## src/rtl/aes_sbox_pkg.sv

```systemverilog
// Shared constants, field arithmetic and mode type for the pipelined AES S-box.
// Tower field: GF(((2^2)^2)^2), GF(2^2) mod x^2+x+1, phi=2, lambda=0xC.
package aes_sbox_pkg;

   localparam int SBOX_LATENCY = 6;

   // Row r of each matrix is byte r (row 7 in the top byte).
   localparam logic [63:0] AFF_FWD   = 64'hF87C3E1F8FC7E3F1;
   localparam logic [63:0] AFF_INV   = 64'h5229944A259249A4;
   localparam logic [7:0]  AFF_FWD_C = 8'h63;
   localparam logic [7:0]  AFF_INV_C = 8'h05;
   localparam logic [63:0] ISO_FWD   = 64'hA0DEACAEC69E5243;
   localparam logic [63:0] ISO_INV   = 64'hE24462763E9E3075;
   localparam logic [3:0]  GF4_LAMBDA = 4'hC;

   typedef enum logic {
      SBOX_FWD = 1'b0,
      SBOX_INV = 1'b1
   } sbox_mode_e;

   function automatic logic [7:0] mat8(
      input logic [63:0] m,
      input logic [7:0]  x
   );
      logic [7:0] y;
      for (int r = 0; r < 8; r++)
         y[r] = ^(m[8*r +: 8] & x);
      return y;
   endfunction

   function automatic logic [1:0] gf2_mul(
      input logic [1:0] a,
      input logic [1:0] b
   );
      logic m;
      m = a[0] & b[0];
      return {((a[1] ^ a[0]) & (b[1] ^ b[0])) ^ m,
              (a[1] & b[1]) ^ m};
   endfunction

   function automatic logic [1:0] gf2_sq(input logic [1:0] a);
      return {a[1], a[1] ^ a[0]};
   endfunction

   function automatic logic [1:0] gf2_phi(input logic [1:0] a);
      return {a[1] ^ a[0], a[1]};
   endfunction

   function automatic logic [3:0] gf4_mul(
      input logic [3:0] k,
      input logic [3:0] w
   );
      logic [1:0] hh, ll, mm;
      hh = gf2_mul(k[3:2], w[3:2]);
      ll = gf2_mul(k[1:0], w[1:0]);
      mm = gf2_mul(k[3:2] ^ k[1:0], w[3:2] ^ w[1:0]);
      return {mm ^ ll, gf2_phi(hh) ^ ll};
   endfunction

   function automatic logic [3:0] gf4_sq_scl(input logic [3:0] h);
      return gf4_mul(gf4_mul(h, h), GF4_LAMBDA);
   endfunction

   function automatic logic [3:0] gf4_inv(input logic [3:0] k);
      logic [1:0] h, l, d, di;
      h  = k[3:2];
      l  = k[1:0];
      d  = gf2_phi(gf2_sq(h)) ^ gf2_mul(h, l) ^ gf2_sq(l);
      di = gf2_sq(d);
      return {gf2_mul(h, di), gf2_mul(h ^ l, di)};
   endfunction

endpackage

```

## src/rtl/aes_sbox_lane.sv

```systemverilog
// One byte lane: six enabled stages of composite-field S-box.
// AES_SBOX_STAGE_TAP_EN exposes the six stage data registers on tap.
module aes_sbox_lane
   import aes_sbox_pkg::*;
(
   input  logic       clk,
   input  logic       rst,
   input  logic       en,
   input  logic [7:0] in_data,
   input  sbox_mode_e in_mode,
   input  sbox_mode_e s5_mode,
   output logic [7:0] out_data
`ifdef AES_SBOX_STAGE_TAP_EN
   ,
   output logic [8*SBOX_LATENCY-1:0] tap
`endif
);

   logic [7:0] pre;
   logic [7:0] s1, s2, s3, s4, s5, s6;
   logic [3:0] d2, i3;

   // inverse beats undo the affine map before field inversion
   always_comb begin
      pre = in_data;
      if (in_mode == SBOX_INV)
         pre = mat8(AFF_INV, in_data) ^ AFF_INV_C;
   end

   // map, norm, norm inverse, product, unmap, affine
   always_ff @(posedge clk or posedge rst) begin
      if (rst) begin
         s1 <= '0;
         s2 <= '0;
         s3 <= '0;
         s4 <= '0;
         s5 <= '0;
         s6 <= '0;
         d2 <= '0;
         i3 <= '0;
      end else if (en) begin
         s1 <= mat8(ISO_FWD, pre);
         s2 <= s1;
         d2 <= gf4_sq_scl(s1[7:4])
             ^ gf4_mul(s1[7:4], s1[3:0])
             ^ gf4_mul(s1[3:0], s1[3:0]);
         s3 <= s2;
         i3 <= gf4_inv(d2);
         s4 <= {gf4_mul(s3[7:4], i3),
                gf4_mul(s3[7:4] ^ s3[3:0], i3)};
         s5 <= mat8(ISO_INV, s4);
         s6 <= (s5_mode == SBOX_FWD)
             ? (mat8(AFF_FWD, s5) ^ AFF_FWD_C)
             : s5;
      end
   end

   assign out_data = s6;

`ifdef AES_SBOX_STAGE_TAP_EN
   assign tap = {s6, s5, s4, s3, s2, s1};
`endif

endmodule

```

## src/rtl/aes_sbox_pipe_array.sv

```systemverilog
// Multi-lane 6-stage AES S-box with valid/ready, tag, flush, inflight count.
// AES_SBOX_STAGE_TAP_EN adds the stage_tap debug port.
module aes_sbox_pipe_array
   import aes_sbox_pkg::*;
#(
   parameter int LANES   = 2,
   parameter int TAG_W   = 4,
   parameter int LATENCY = 6
) (
   input  logic                         clk,
   input  logic                         rst,
   input  logic                         flush,
   input  logic                         in_valid,
   output logic                         in_ready,
   input  logic                         in_inv,
   input  logic [8*LANES-1:0]           in_data,
   input  logic [TAG_W-1:0]             in_tag,
   output logic                         out_valid,
   input  logic                         out_ready,
   output logic [8*LANES-1:0]           out_data,
   output logic [TAG_W-1:0]             out_tag,
   output logic [$clog2(LATENCY+1)-1:0] inflight
`ifdef AES_SBOX_STAGE_TAP_EN
   ,
   output logic [LATENCY*8*LANES-1:0]   stage_tap
`endif
);

   localparam int DW = 8 * LANES;
   localparam int CW = $clog2(LATENCY + 1);

   if (LATENCY != SBOX_LATENCY) begin : g_bad_lat
      $error("aes_sbox_pipe_array: LATENCY must be 6");
   end
   if (TAG_W < 1) begin : g_bad_tag
      $error("aes_sbox_pipe_array: TAG_W must be >= 1");
   end

   logic              advance;
   logic              accept;
   logic              drain;
   sbox_mode_e        mode_in;
   logic [LATENCY-1:0] vld;
   logic [TAG_W-1:0]  tag_q  [LATENCY];
   sbox_mode_e        mode_q [LATENCY-1];

   assign out_valid = vld[LATENCY-1];
   assign advance   = !out_valid || out_ready;
   assign in_ready  = advance && !flush;
   assign accept    = in_valid && in_ready;
   assign drain     = out_valid && out_ready;
   assign mode_in   = sbox_mode_e'(in_inv);
   assign out_tag   = tag_q[LATENCY-1];

   // valid chain; bubbles enter whenever nothing is accepted
   always_ff @(posedge clk or posedge rst) begin
      if (rst)
         vld <= '0;
      else if (flush)
         vld <= '0;
      else if (advance)
         vld <= {vld[LATENCY-2:0], accept};
   end

   // tag and mode ride alongside the lane data
   always_ff @(posedge clk or posedge rst) begin
      if (rst) begin
         for (int k = 0; k < LATENCY; k++)
            tag_q[k] <= '0;
         for (int k = 0; k < LATENCY-1; k++)
            mode_q[k] <= SBOX_FWD;
      end else if (advance) begin
         tag_q[0]  <= in_tag;
         mode_q[0] <= mode_in;
         for (int k = 1; k < LATENCY; k++)
            tag_q[k] <= tag_q[k-1];
         for (int k = 1; k < LATENCY-1; k++)
            mode_q[k] <= mode_q[k-1];
      end
   end

   // beats held: accepts minus drains, cleared by flush
   always_ff @(posedge clk or posedge rst) begin
      if (rst)
         inflight <= '0;
      else if (flush)
         inflight <= '0;
      else
         inflight <= inflight + CW'(accept) - CW'(drain);
   end

`ifdef AES_SBOX_STAGE_TAP_EN
   logic [8*SBOX_LATENCY-1:0] lane_tap [LANES];

   // regroup per-lane taps into per-stage slices
   always_comb begin
      stage_tap = '0;
      for (int k = 0; k < LATENCY; k++)
         for (int i = 0; i < LANES; i++)
            stage_tap[k*DW + 8*i +: 8] = lane_tap[i][8*k +: 8];
   end
`endif

   for (genvar i = 0; i < LANES; i++) begin : g_lane
      aes_sbox_lane u_lane (
         .clk      (clk),
         .rst      (rst),
         .en       (advance),
         .in_data  (in_data[8*i +: 8]),
         .in_mode  (mode_in),
         .s5_mode  (mode_q[LATENCY-2]),
         .out_data (out_data[8*i +: 8])
`ifdef AES_SBOX_STAGE_TAP_EN
         ,
         .tap      (lane_tap[i])
`endif
      );
   end

endmodule

```

## config.mk

```make
export PLATFORM = asap7
export DESIGN_NAME = aes_sbox_pipe_array
export DESIGN_NICKNAME = d
export VERILOG_FILES = /design/src/rtl/aes_sbox_pkg.sv /design/src/rtl/aes_sbox_lane.sv /design/src/rtl/aes_sbox_pipe_array.sv
export SDC_FILE = /design/constraint.sdc
export NUM_CORES = 1
export LEC_CHECK = 0
export ABC_AREA = 1
export BUFFER_PORTS_ARGS = -buffer_cell BUFx2_ASAP7_75t_R
export CAP_MARGIN = 20
export CORE_UTILIZATION = 30
export CORNER = BC
export CTS_BUF_LIST = BUFx4_ASAP7_75t_R
export DETAILED_ROUTE_END_ITERATION = 6
export PLACE_DENSITY = 0.44
export SLEW_MARGIN = 20
export SYNTH_ARGS = -nofsm -noshare
export SYNTH_HDL_FRONTEND = slang
export SYNTH_SLANG_ARGS = --single-unit
```

## constraint.sdc

```tcl
# times in ps, capacitances in fF
create_clock -name clk -period 421 [get_ports clk]
set_clock_uncertainty 20 [all_clocks]
set_input_delay 84.2 -clock clk [delete_from_list [all_inputs] [get_ports clk]]
set_output_delay 84.2 -clock clk [all_outputs]
set_load 2 [all_outputs]
```

; ---- After elaboration in Yosys (flattened, before gate mapping)
; Index checks and enable logic that the tools add are counted.
[op_classes]
reduce_logical = 71
add_sub_neg = 2
bitwise_logic = 238
muxes = 7
[ops]
columns = cell, n
row1 = parity 8 bit, 64
row2 = bitwise XOR 1 bit, 118
row3 = bitwise XOR 2 bit, 38
row4 = AND 1 bit, 72
row5 = 2-to-1 mux 8 bit, 4
row6 = bitwise XOR 4 bit, 6
row7 = 2-to-1 mux 6 bit, 2
row8 = NOT 4 bit, 2
row9 = NOT 2 bit, 2
row10 = adder 3 x 1 -> 3 bit, 1
row11 = logical AND 1 bit, 3
row12 = 2-to-1 mux 3 bit, 1
row13 = subtractor 3 x 1 -> 3 bit, 1
row14 = logical NOT 1 bit, 2
row15 = nonzero test 2 bit, 1
row16 = logical OR 1 bit, 1
[word_totals]
output_inout_bits = 25
regBits = 150
input_bits = 26

; ---- Depth between registers and ports, before layout
; Gate-level depths: netlist of the first run.
[depth]
word_depth = 9
mapped_depth = 11
ltp_nobuf = 10

; ---- Modules after synthesis
; A second synthesis of the first run with hierarchy kept.
[hier_totals]
cells_unflattened = 1080
area_unflattened_um2 = 153.571
[modules_own_cells]
columns = mod, instances, cells_each, area_per_inst_um2, seq_area_each_um2
row1 = aes_sbox_lane at g_lane[1].u_lane, 1, 458, 63.948, 21.228
row2 = aes_sbox_lane at g_lane[0].u_lane, 1, 461, 63.875, 21.228
row3 = aes_sbox_pipe_array, 1, 161, 25.748, 14.405

; ---- Worst setup path after synthesis of the first run
; OpenSTA, ideal clock, no wires.
[synth_timing]
path_type = in2reg
startpoint = input out_ready
endpoint = register inflight[2]
t_arrival_ps = 229.9
stages = 8
path_slack_ps = 156.4
t_required_ps = 386.2
cell_sequence = NOR2x1 NOR2x1 AND2x2 XOR2x2 OR2x2 FAx1 XOR2x2 NOR2x1
[synth_between]
elab_chain_len = 6
elab_cells_between_ends = 7
[synth_rtl]
columns = item, line_no
row1 = "start, declared", aes_sbox_pipe_array.sv:19  ; input logic out_ready,
row2 = logical OR 1 bit, aes_sbox_pipe_array.sv:48  ; assign advance = !out_valid || out_ready;
row3 = logical AND 1 bit, aes_sbox_pipe_array.sv:49  ; assign in_ready = advance && !flush;
row4 = net in_ready, aes_sbox_pipe_array.sv:14  ; output logic in_ready,
row5 = logical AND 1 bit, aes_sbox_pipe_array.sv:50  ; assign accept = in_valid && in_ready;
row6 = adder 3 x 1 -> 3 bit, aes_sbox_pipe_array.sv:89  ; inflight <= inflight + CW'(accept) - CW'(drain);
row7 = subtractor 3 x 1 -> 3 bit, aes_sbox_pipe_array.sv:89
row8 = 2-to-1 mux 3 bit, aes_sbox_pipe_array.sv:86  ; else if (flush)
row9 = "end signal, assigned", aes_sbox_pipe_array.sv:89
row10 = "end, declared", aes_sbox_pipe_array.sv:22  ; output logic [$clog2(LATENCY+1)-1:0] inflight
; The timed path passes the listed nets, and every way through them passes these cells.
; A chain may end at the register's enable or synchronous reset.

; ---- Worst setup path in the final report of the first run
[layout_timing]
startpoint = register vld[5]
endpoint = output out_valid
[layout_rtl]
columns = item, line_no
row1 = "start, declared", aes_sbox_pipe_array.sv:43  ; logic [LATENCY-1:0] vld;
row2 = "start signal, assigned", aes_sbox_pipe_array.sv:62  ; vld <= {vld[LATENCY-2:0], accept};
row3 = "end, declared", aes_sbox_pipe_array.sv:18  ; output logic out_valid,
; No word-level cell between the ends.

==> impl_metrics.csv, run 1 <==
group,metric,value,unit
timing,finalSetupTns,0,ps
synth,yosysSeqAreaShare,0.367,
timing,min_period_over_period,0.693,
timing,fmax,3430,MHz
min_path,hp-class,"input pin to register",
synth,synth_ff_type,"DFFASRHQNx1",
worst_setup_path,arrival,187,ps
placed_design,dp.cells,1450,
synth,synthCells,1129,
placed_design,dpl_cell_area,167,um2
timing,relSlewSlack,0.495,
clocking,htreeDepth,4,
synth,synth_compound_area_frac,0.177,
timing,rsz0062_at_grt,"false",
worst_setup_path,cp_slowest_cell,"DFFASRHQNx1",
die,initial_utilization,0.305,
synth,postSynth.asyncResetShare,1.00,
synth,synth_warnings,1,
min_path,worstHoldStart,"flush",
worst_setup_path,worstSetupPathType,"register to output pin",
finish,final_cell_count_no_fill,1481,
worst_setup_path,worstPathMaxFanout,12,
worst_setup_path,required,317,ps
finish,final_nets,1330,
finish,area_delta_synth_final,9.69,%
synth,synth_top_cells_by_area,"DFFASRHQNx1 (37%), XOR2x2 (16%), AO21x1 (8.7%)",
timing,tightestPinTransition,162,ps
placed_design,gp_congestion,0.517,
die,dieArea,611,um2
synth,yosysTopAreaCell,"DFFASRHQNx1",
global_route,grt_max_degree,73,
worst_setup_path,cp-start-kind,"register",
detailed_routing,drtIter0Drc,151,
power,ir_drop,0.00626,V
worst_setup_path,critPathLaunch,"vld[5]",
synth,synth-simple-area-share,0.169,
detailed_routing,dr_total_vias,8804,
timing,drv_slew,0,
clocking,clock_path_buffers,2,
finish,post-route-cell-area,170,um2
synth,synth.cell_area,155,um2
synth,synth.avg_cell_area,0.137,um2
detailed_routing,antenna_left,0,
clocking,clock_latency,58,ps
die,rows,83,
worst_setup_path,crit_path_end_kind,"output pin",
finish,fillCellCount,2525,
detailed_routing,drc_errors,0,
placed_design,io_buffer_count,50,
global_route,grt_pass1_wl,4210,um
global_route,overflow,0,
clocking,cts-hold-fix-buffers,0,
global_route,track_usage,0.0525,
clocking,cts_tree,"built",
die,io-pin-count,51,
run,maxCapViolations,0,
timing,layout_min_cycle_time,292,ps
global_route,grt_pass1_vias,8581,
detailed_routing,totalWireLength,2520,um
synth,synth_comb_area_leader,"XOR/XNOR gates",
synth,synthAdderAreaFrac,0.00132,
timing,hold_ws,14.2,ps
placed_design,dp_hpwl,1880,um
worst_setup_path,slowest_delay,55,ps
detailed_routing,wl_per_cell,1.70,um
clocking,cts.sink_count,150,
synth,netlist.area_leader.share,0.367,
worst_setup_path,path_cells,"INVx1, BUFx2",
timing,hold_viol_final,0,
finish,layout_commonest_cell,"XOR2x2",
worst_setup_path,rr_startpoint,"mode_q[0]",
detailed_routing,drt-vias-per-instance,5.94,
timing,setup-violations-final,0,
run_status,status,"finished clean",
finish,drive_above_1_share,0.284,
clocking,cts_inserted_buffers,17,
clocking,ctsResizeCount,0,
synth,synth_cell_types,35,
clocking,cts_setup_buffers,0,
finish,diodes,0,
finish,final_util,0.334,
power,leakagePower,90.7,nW
finish,final_cell_mix,"XOR2x2 (155), AO21x1 (154), DFFASRHQNx1 (150), TIEHIx1 (150), INVx1 (148)",
detailed_routing,drt_first_pass_iters,4,
die,fp.coreArea,508,um2
clocking,root_buffer,"BUFx4",
die,fp.dieH,24.7,um
synth,synth-seq-cells,150,
die,dieWidth,24.7,um
clocking,clkTransAtPathRegs,19,ps
synth,synthXorXnorAreaFrac,0.212,
power,powerDensity,26100,nW/um2
-- worst max-delay path: cells and delay by family, from the launching register on --
kind / cells / cell delay [ps]
buf+inv: 2 / 73
flops: 1 / 55
-- cells by family (layout without fill, tap and decap cells) --
family / Yosys count / after routing
AOI/OAI and AO/OA: 270 / 270
xor gates and xnor gates: 204 / 204
adders and majority gates: 1 / 1
buffers and inverters: 209 / 246
DFF: 150 / 150
other: 1 / 150
and+or+nand+nor: 294 / 294
-- per-layer routing --
metal	up-vias	track usage	wire, um
M7	-	0	0
M6	0	0	0
M5	0	0.0148	45
M4	26	0.0127	94
M3	163	0.109	1260
M2	4937	0.119	1110
M1	3678	-	-
-- cells in the mapped netlist (2+ instances only) --
cell type and count:
XNOR2x1 4, INVx2 2, DFFASRHQNx1 150, AO21x1 154, XOR2x1 9, AO32x1 5
XNOR2x2 36, NAND3x1 2, OA22x2 6, NAND2x1 87, AND3x1 4, BUFx2 45
OAI22x1 3, OA21x2 13, OR2x2 3, NOR2x2 2, NOR2x1 140, AND2x2 53
OA211x2 5, AO22x1 6, INVx1 150, AOI22x1 3, AOI211x1 4, XOR2x2 155
OAI21x1 27, BUFx3 5, AOI21x1 44, BUFx6f 5
-- cell type report --
class | instances | area [um2] | area share
Multi-Input combinational cell | 769 | 86.8 | 0.511
Sequential cell | 150 | 56.9 | 0.335
Inverter | 153 | 6.84 | 0.0402
Tie cell | 150 | 6.56 | 0.0386
Timing Repair Buffer | 62 | 4.93 | 0.0290
Tap cell | 166 | 4.84 | 0.0285
Clock buffer | 17 | 1.74 | 0.0102
Clock inverter | 14 | 1.44 | 0.00849
-- where the power goes --
group | internal, mW | switching [mW]
Sequential | 0.839 | 0.217
Combinational | 1.88 | 1.16
Clock | 0.118 | 0.217
Total | 2.83 | 1.60
-- stage by stage --
stage,setup WS (ps),total power [mW]
2_1_floorplan,35.9,3.94
6_report,129,4.43
3_5_place_dp,108,4.15
3_3_place_gp,110,4.13
4_1_cts,121,4.48
5_1_grt,115,4.62
-- final timing paths --
kind	to	slack [ps]	cells after the start
hold reg to reg	tag_q[6]	19	1
hold / removal	inflight[2]	14	2
setup / recovery	out_valid	129	2
max in group asynchronous	g_lane[1].u_lane.s2[0]	259	3
min in group asynchronous	g_lane[0].u_lane.s4[3]	34	2
setup reg to reg	g_lane[0].u_lane.out_data[5]	172	5
-- registers in the layout (all words and copies together), names as in the netlist --
register and flops:
g_lane.u_lane.s3 16, g_lane.u_lane.out_data 16, g_lane.u_lane.s1 16, inflight 3, vld 6, g_lane.u_lane.s2 16
g_lane.u_lane.s5 16, g_lane.u_lane.s4 16, out_tag 4, g_lane.u_lane.i3 8, mode_q 5, g_lane.u_lane.d2 8
tag_q 20
Note: power is estimated with default switching activity, not from simulation.
==> run 2, diff against run 1 <==
- PLACE_DENSITY: 0.44 -> 0.46
- clock period: 421 -> 240 ps (I/O delays scaled with it)
==> run 2 against run 1 <==
Against the previous run: count of clock-buffer cells in the layout increased by 2; critical path depth increased by 7; core utilization increased by 1.3 points; sequential share of layout area decreased by 1.3 points; combinational power increased by 82%; first-iteration DRC count decreased by 30%; global-route usage increased by 0.075 points; sequential power increased by 68%; clock power increased by 72%; worst setup slack got worse by 120 ps; routed wire length increased by 0.60%; via count increased by 2.3%; largest power group unchanged.
==> impl_metrics.csv, run 2 (synthesized netlist as in run 1, its figures left out) <==
group,metric,value,unit
run_status,status,"finished clean",
die,fp.dieH,24.7,um
finish,regMostFlops,"tag_q",
run,maxCapViolations,0,
worst_setup_path,rr_startpoint,"vld[5]",
clocking,htreeDepth,4,
power,ir_drop,0.0103,V
clocking,cts_tree,"built",
clocking,cts.sink_count,150,
placed_design,dp.cells,1507,
die,rows,83,
finish,post-route-cell-area,177,um2
finish,final_cell_count_no_fill,1555,
global_route,track_usage,0.0533,
detailed_routing,drt_first_pass_iters,4,
clocking,clock_path_buffers,2,
timing,tightestPinTransition,89.6,ps
clocking,root_buffer,"BUFx4",
timing,drv_slew,0,
worst_setup_path,rr_worst_depth,9,
worst_setup_path,r2r_end,"inflight[2]",
detailed_routing,drtIter0Drc,105,
detailed_routing,wl_m3,1330,um
power,powerDensity,44600,nW/um2
detailed_routing,wl_m4,89,um
die,dieArea,611,um2
global_route,overflow,0,
detailed_routing,wl_m2,1080,um
placed_design,gp_congestion,0.523,
finish,layout_commonest_cell,"XOR2x2",
placed_design,io_buffer_count,50,
worst_setup_path,worstSetupPathType,"register to register",
finish,largest_register_ffs,20,
placed_design,dp_hpwl,1980,um
timing,setup-violations-final,0,
finish,final_cell_mix,"XOR2x2 (155), AO21x1 (154), DFFASRHQNx1 (150), TIEHIx1 (150), INVx1 (148)",
timing,rsz0062_at_grt,"false",
die,dieWidth,24.7,um
power,total_power,7.87,mW
worst_setup_path,arrival,254,ps
clocking,clkTransAtPathRegs,19,ps
die,fp.coreArea,508,um2
die,io-pin-count,51,
worst_setup_path,crit_path_end_kind,"register",
timing,layout_min_cycle_time,231,ps
clocking,cts_inserted_buffers,17,
finish,drive_above_1_share,0.323,
placed_design,dpl_cell_area,172,um2
finish,area_delta_synth_final,14.0,%
worst_setup_path,worstPathMaxFanout,3,
worst_setup_path,r2r_slack,9,ps
detailed_routing,wl_per_cell,1.63,um
detailed_routing,drt-vias-per-instance,5.79,
power,leakagePower,97.4,nW
global_route,grt_max_degree,50,
timing,min_period_over_period,0.962,
timing,finalSetupTns,0,ps
worst_setup_path,cp-start-kind,"register",
finish,diodes,0,
finish,final_nets,1403,
detailed_routing,drc_errors,0,
clocking,clock_latency,58,ps
detailed_routing,dr_total_vias,9010,
global_route,grt_pass1_wl,4300,um
timing,fmax,4330,MHz
min_path,hp-class,"input pin to asynchronous set/reset pin",
timing,hold_viol_final,0,
timing,relSlewSlack,0.720,
die,initial_utilization,0.305,
detailed_routing,antenna_left,0,
global_route,grt_pass1_vias,8850,
detailed_routing,totalWireLength,2530,um
worst_setup_path,required,264,ps
## run 2: worst max-delay path by stage
stage	from	endpoint	slack, ps	cells after the start
floorplan	vld[5]	inflight[2]	7	8
global placement	in_inv	g_lane[1].u_lane.s1[6]	0.3	9
detailed placement	in_inv	g_lane[1].u_lane.s1[6]	-1	9
CTS	vld[5]	in_ready	3	4
global route	vld[5]	in_ready	0.9	4
finish	vld[5]	inflight[2]	9	9
## run 2: layer usage
layer / up-vias / part of all wire / GRT usage
M2: 5030 / 0.42 / 0.120
M6: 0 / 0 / 0
M5: 0 / 0.015 / 0.0119
M7: - / 0 / 0
M4: 28 / 0.035 / 0.0131
M1: 3826 / - / -
M3: 126 / 0.52 / 0.113
## run 2: critical path, stage by stage (launching register included)
cell and delay [ps]:
DFFASRHQNx1 51, NOR2x2 13, NOR2x1 12, AND2x2 20, XOR2x2 21, OR2x2 19, FAx1 17, XOR2x2 24
NOR2x1 7, BUFx2 13
## run 2: timing repair
action	4_1_cts	5_1_grt
endpoints found under the hold margin	26	0
endpoints found under the setup margin	1	1
setup buffers	1	1
hold buffers	14	0
pin swaps	0	2
gates cloned	0	0
gates resized for setup	0	1
## run 2: metrics by stage
step	util	setup slack (ps)	hold slack, ps
final	0.347	9.23	3.54
after global routing	0.347	0.902	0.569
after CTS	0.347	2.91	0.315
after detailed placement	0.339	-0.953	19.0
after global placement	0.339	0.282	18.3
after floorplan	-	7.03	16.9
## run 2: final cells by class
cell class                      instances  area (um2)
Fill cell                            2521         332
Multi-Input combinational cell        769        86.8
Clock inverter                         13        1.01
Sequential cell                       150        56.9
Tie cell                              150        6.56
Timing Repair Buffer                  135        11.8
Inverter                              153        6.84
Clock buffer                           19        1.94
Tap cell                              166        4.84
## run 2: report_power, final
part / leakage, nW / switching, mW / internal, mW
Clock: 2.15 / 0.360 / 0.216
Combinational: 77.6 / 2.14 / 3.38
Sequential: 17.7 / 0.306 / 1.47
Total: 97.4 / 2.81 / 5.07
==> run 3, diff against run 2 <==
- SLEW_MARGIN: 20 -> 10
- SYNTH_HIERARCHICAL: unset -> 1
- SYNTH_MINIMUM_KEEP_SIZE: unset -> 0
==> run 3 against run 2 <==
Against the previous run: register-to-register slack improved by 6 ps; area after synthesis shrank 0.90%; total power rose by 2.7%; largest cell class unchanged; highest routed layer unchanged.
==> impl_metrics.csv, run 3 <==
group,metric,value,unit
clocking,clock_path_buffers,2,
clocking,cts.sink_count,150,
timing,hold_viol_final,0,
placed_design,dp.cells,1450,
clocking,clkTransAtPathRegs,19,ps
global_route,grt_max_degree,65,
die,io-pin-count,51,
worst_setup_path,worstPathMaxFanout,5,
power,leakagePower,95.9,nW
synth,synth_ff_type,"DFFASRHQNx1",
placed_design,place_ws,1.14,ps
timing,relSlewSlack,0.671,
finish,largest_register_ffs,20,
die,fp.dieH,24.6,um
worst_setup_path,crit_path_end_kind,"output pin",
synth,synth_cell_types,39,
die,dieArea,606,um2
detailed_routing,drt-vias-per-instance,5.66,
synth,yosysMostFrequentCell,"NOR2x1",
run_status,status,"finished clean",
placed_design,dpl_cell_area,170,um2
global_route,overflow,0,
timing,setup-violations-final,0,
die,fp.coreArea,506,um2
synth,yosysTopAreaCell,"DFFASRHQNx1",
timing,tightestPinTransition,105,ps
worst_setup_path,cp.buffers_inverters,3,
die,initial_utilization,0.304,
clocking,clock_latency,60,ps
finish,final_cell_mix,"NOR2x1 (165), DFFASRHQNx1 (150), TIEHIx1 (150)",
die,rows,83,
finish,post-route-cell-area,174,um2
worst_setup_path,path_cells,"INVx5, BUFx3, BUFx2",
global_route,grt_pass1_vias,8454,
finish,layout_commonest_cell,"NOR2x1",
finish,fillCellCount,2525,
timing,rsz0062_at_grt,"false",
placed_design,dp_hpwl,1870,um
synth,netlist.area_leader.share,0.370,
detailed_routing,drc_errors,0,
worst_setup_path,r2r_slack,16,ps
finish,drive_above_1_share,0.327,
synth,synth.cell_area,154,um2
finish,diodes,0,
min_path,hold_path_depth,4,
clocking,root_buffer,"BUFx4",
min_path,worstHoldStart,"in_tag[3]",
timing,hold_ws,7.72,ps
synth,yosysSeqAreaShare,0.370,
global_route,grt_pass1_wl,4080,um
worst_setup_path,arrival,157,ps
global_route,track_usage,0.0517,
worst_setup_path,critical_path.top_delay_family,"flip-flops",
worst_setup_path,rr_startpoint,"g_lane[1].u_lane/s1[2]",
timing,final.setup.worst_slack,14.6,ps
worst_setup_path,worstSetupPathType,"register to output pin",
finish,final_util,0.345,
synth,synth.avg_cell_area,0.142,um2
worst_setup_path,rr_worst_depth,6,
synth,synth-seq-cells,150,
finish,area_delta_synth_final,13.6,%
finish,final_nets,1355,
die,dieWidth,24.6,um
detailed_routing,totalWireLength,2410,um
detailed_routing,drt_first_pass_iters,3,
run,maxCapViolations,0,
synth,synth_top_cells_by_area,"DFFASRHQNx1 (37%), XOR2x2 (13%), NOR2x1 (9.4%)",
synth,synthCells,1080,
placed_design,io_buffer_count,50,
finish,regMostFlops,"tag_q",
detailed_routing,drtIter0Drc,181,
worst_setup_path,required,172,ps
timing,fmax,4440,MHz
synth,synth_warnings,34,
worst_setup_path,slowest_delay,54,ps
detailed_routing,antenna_left,0,
power,ir_drop,0.0113,V
min_path,hp-class,"input pin to register",
detailed_routing,dr_total_vias,8528,
clocking,htreeDepth,4,
timing,finalSetupTns,0,ps
timing,min_period_over_period,0.939,
timing,drv_slew,0,
clocking,cts_inserted_buffers,17,
finish,final_cell_count_no_fill,1507,
timing,layout_min_cycle_time,225,ps
power,powerDensity,46300,nW/um2
power,total_power,8.08,mW
clocking,cts_tree,"built",
worst_setup_path,r2r_end,"g_lane[1].u_lane/d2[0]",
worst_setup_path,cp-start-kind,"register",
synth,postSynth.asyncResetShare,1.00,
detailed_routing,wl_per_cell,1.60,um
min_path,worstHoldEndpoint,"tag_q[23]",
synth,synth_common_cells,"NOR2x1 (165), DFFASRHQNx1 (150), XOR2x2 (128), AO21x1 (122), INVx1 (122)",
worst_setup_path,cp_slowest_cell,"DFFASRHQNx1",
placed_design,gp_congestion,0.515,
==> run 3: power by group <==
group          switching [mW]  internal, mW
clock network           0.365         0.198
logic                    2.06          3.57
registers               0.394          1.50
==> run 3: how the worst max path moves through the flow <==
stage,from,endpoint,slack [ps],cells past startpoint
after detailed placement,in_inv,g_lane[0].u_lane/s1[4],1,8
after floorplan,vld[5],g_lane[1].u_lane/s1[5],9,8
after CTS,vld[5],in_ready,0.5,3
after global placement,in_inv,g_lane[0].u_lane/s1[4],2,8
after global routing,vld[5],out_valid,2,3
final,vld[5],out_valid,15,3
==> run 3: final cells by class <==
class	count	area [um2]	area share
Clock buffer	17	1.74	0.00994
Sequential cell	150	56.9	0.326
Inverter	132	5.98	0.0343
Multi-Input combinational cell	746	85.9	0.493
Tap cell	166	4.84	0.0277
Clock inverter	15	1.09	0.00627
Timing Repair Buffer	131	11.5	0.0657
Tie cell	150	6.56	0.0376
==> run 3: logic make-up (layout without fill, tap and decap cells) <==
family / count (synthesis) / in the layout / synth area share
and+or+nand+nor: 278 / 278 / 0.162
other: 3 / 150 / 0.000854
DFF: 150 / 150 / 0.370
AOI/OAI and AO/OA: 250 / 250 / 0.167
buffers and inverters: 181 / 295 / 0.0692
adders and majority gates: 1 / 1 / 0.00133
xor gates and xnor gates: 217 / 217 / 0.230
==> run 3: timing repair <==
item	4_1_cts	5_1_grt
pin swaps	0	1
setup endpoints to repair	1	1
hold buffers	21	1
setup buffers	2	2
resized for setup	0	0
cloned	0	0
endpoints found under the hold margin	91	1
==> run 3: metal layers <==
metal	track usage	wire length (um)	vias up
M1	-	-	3639
M2	0.114	1040	4713
M3	0.105	1220	131
M4	0.0165	94	45
M5	0.0170	55	0
M6	0	0	0
M7	0	0	-
==> run 3: tightest hold or removal path, cell delays in order <==
cell,delay [ps]
BUFx2,11
BUFx2,13
BUFx2,13
AO21x2,16
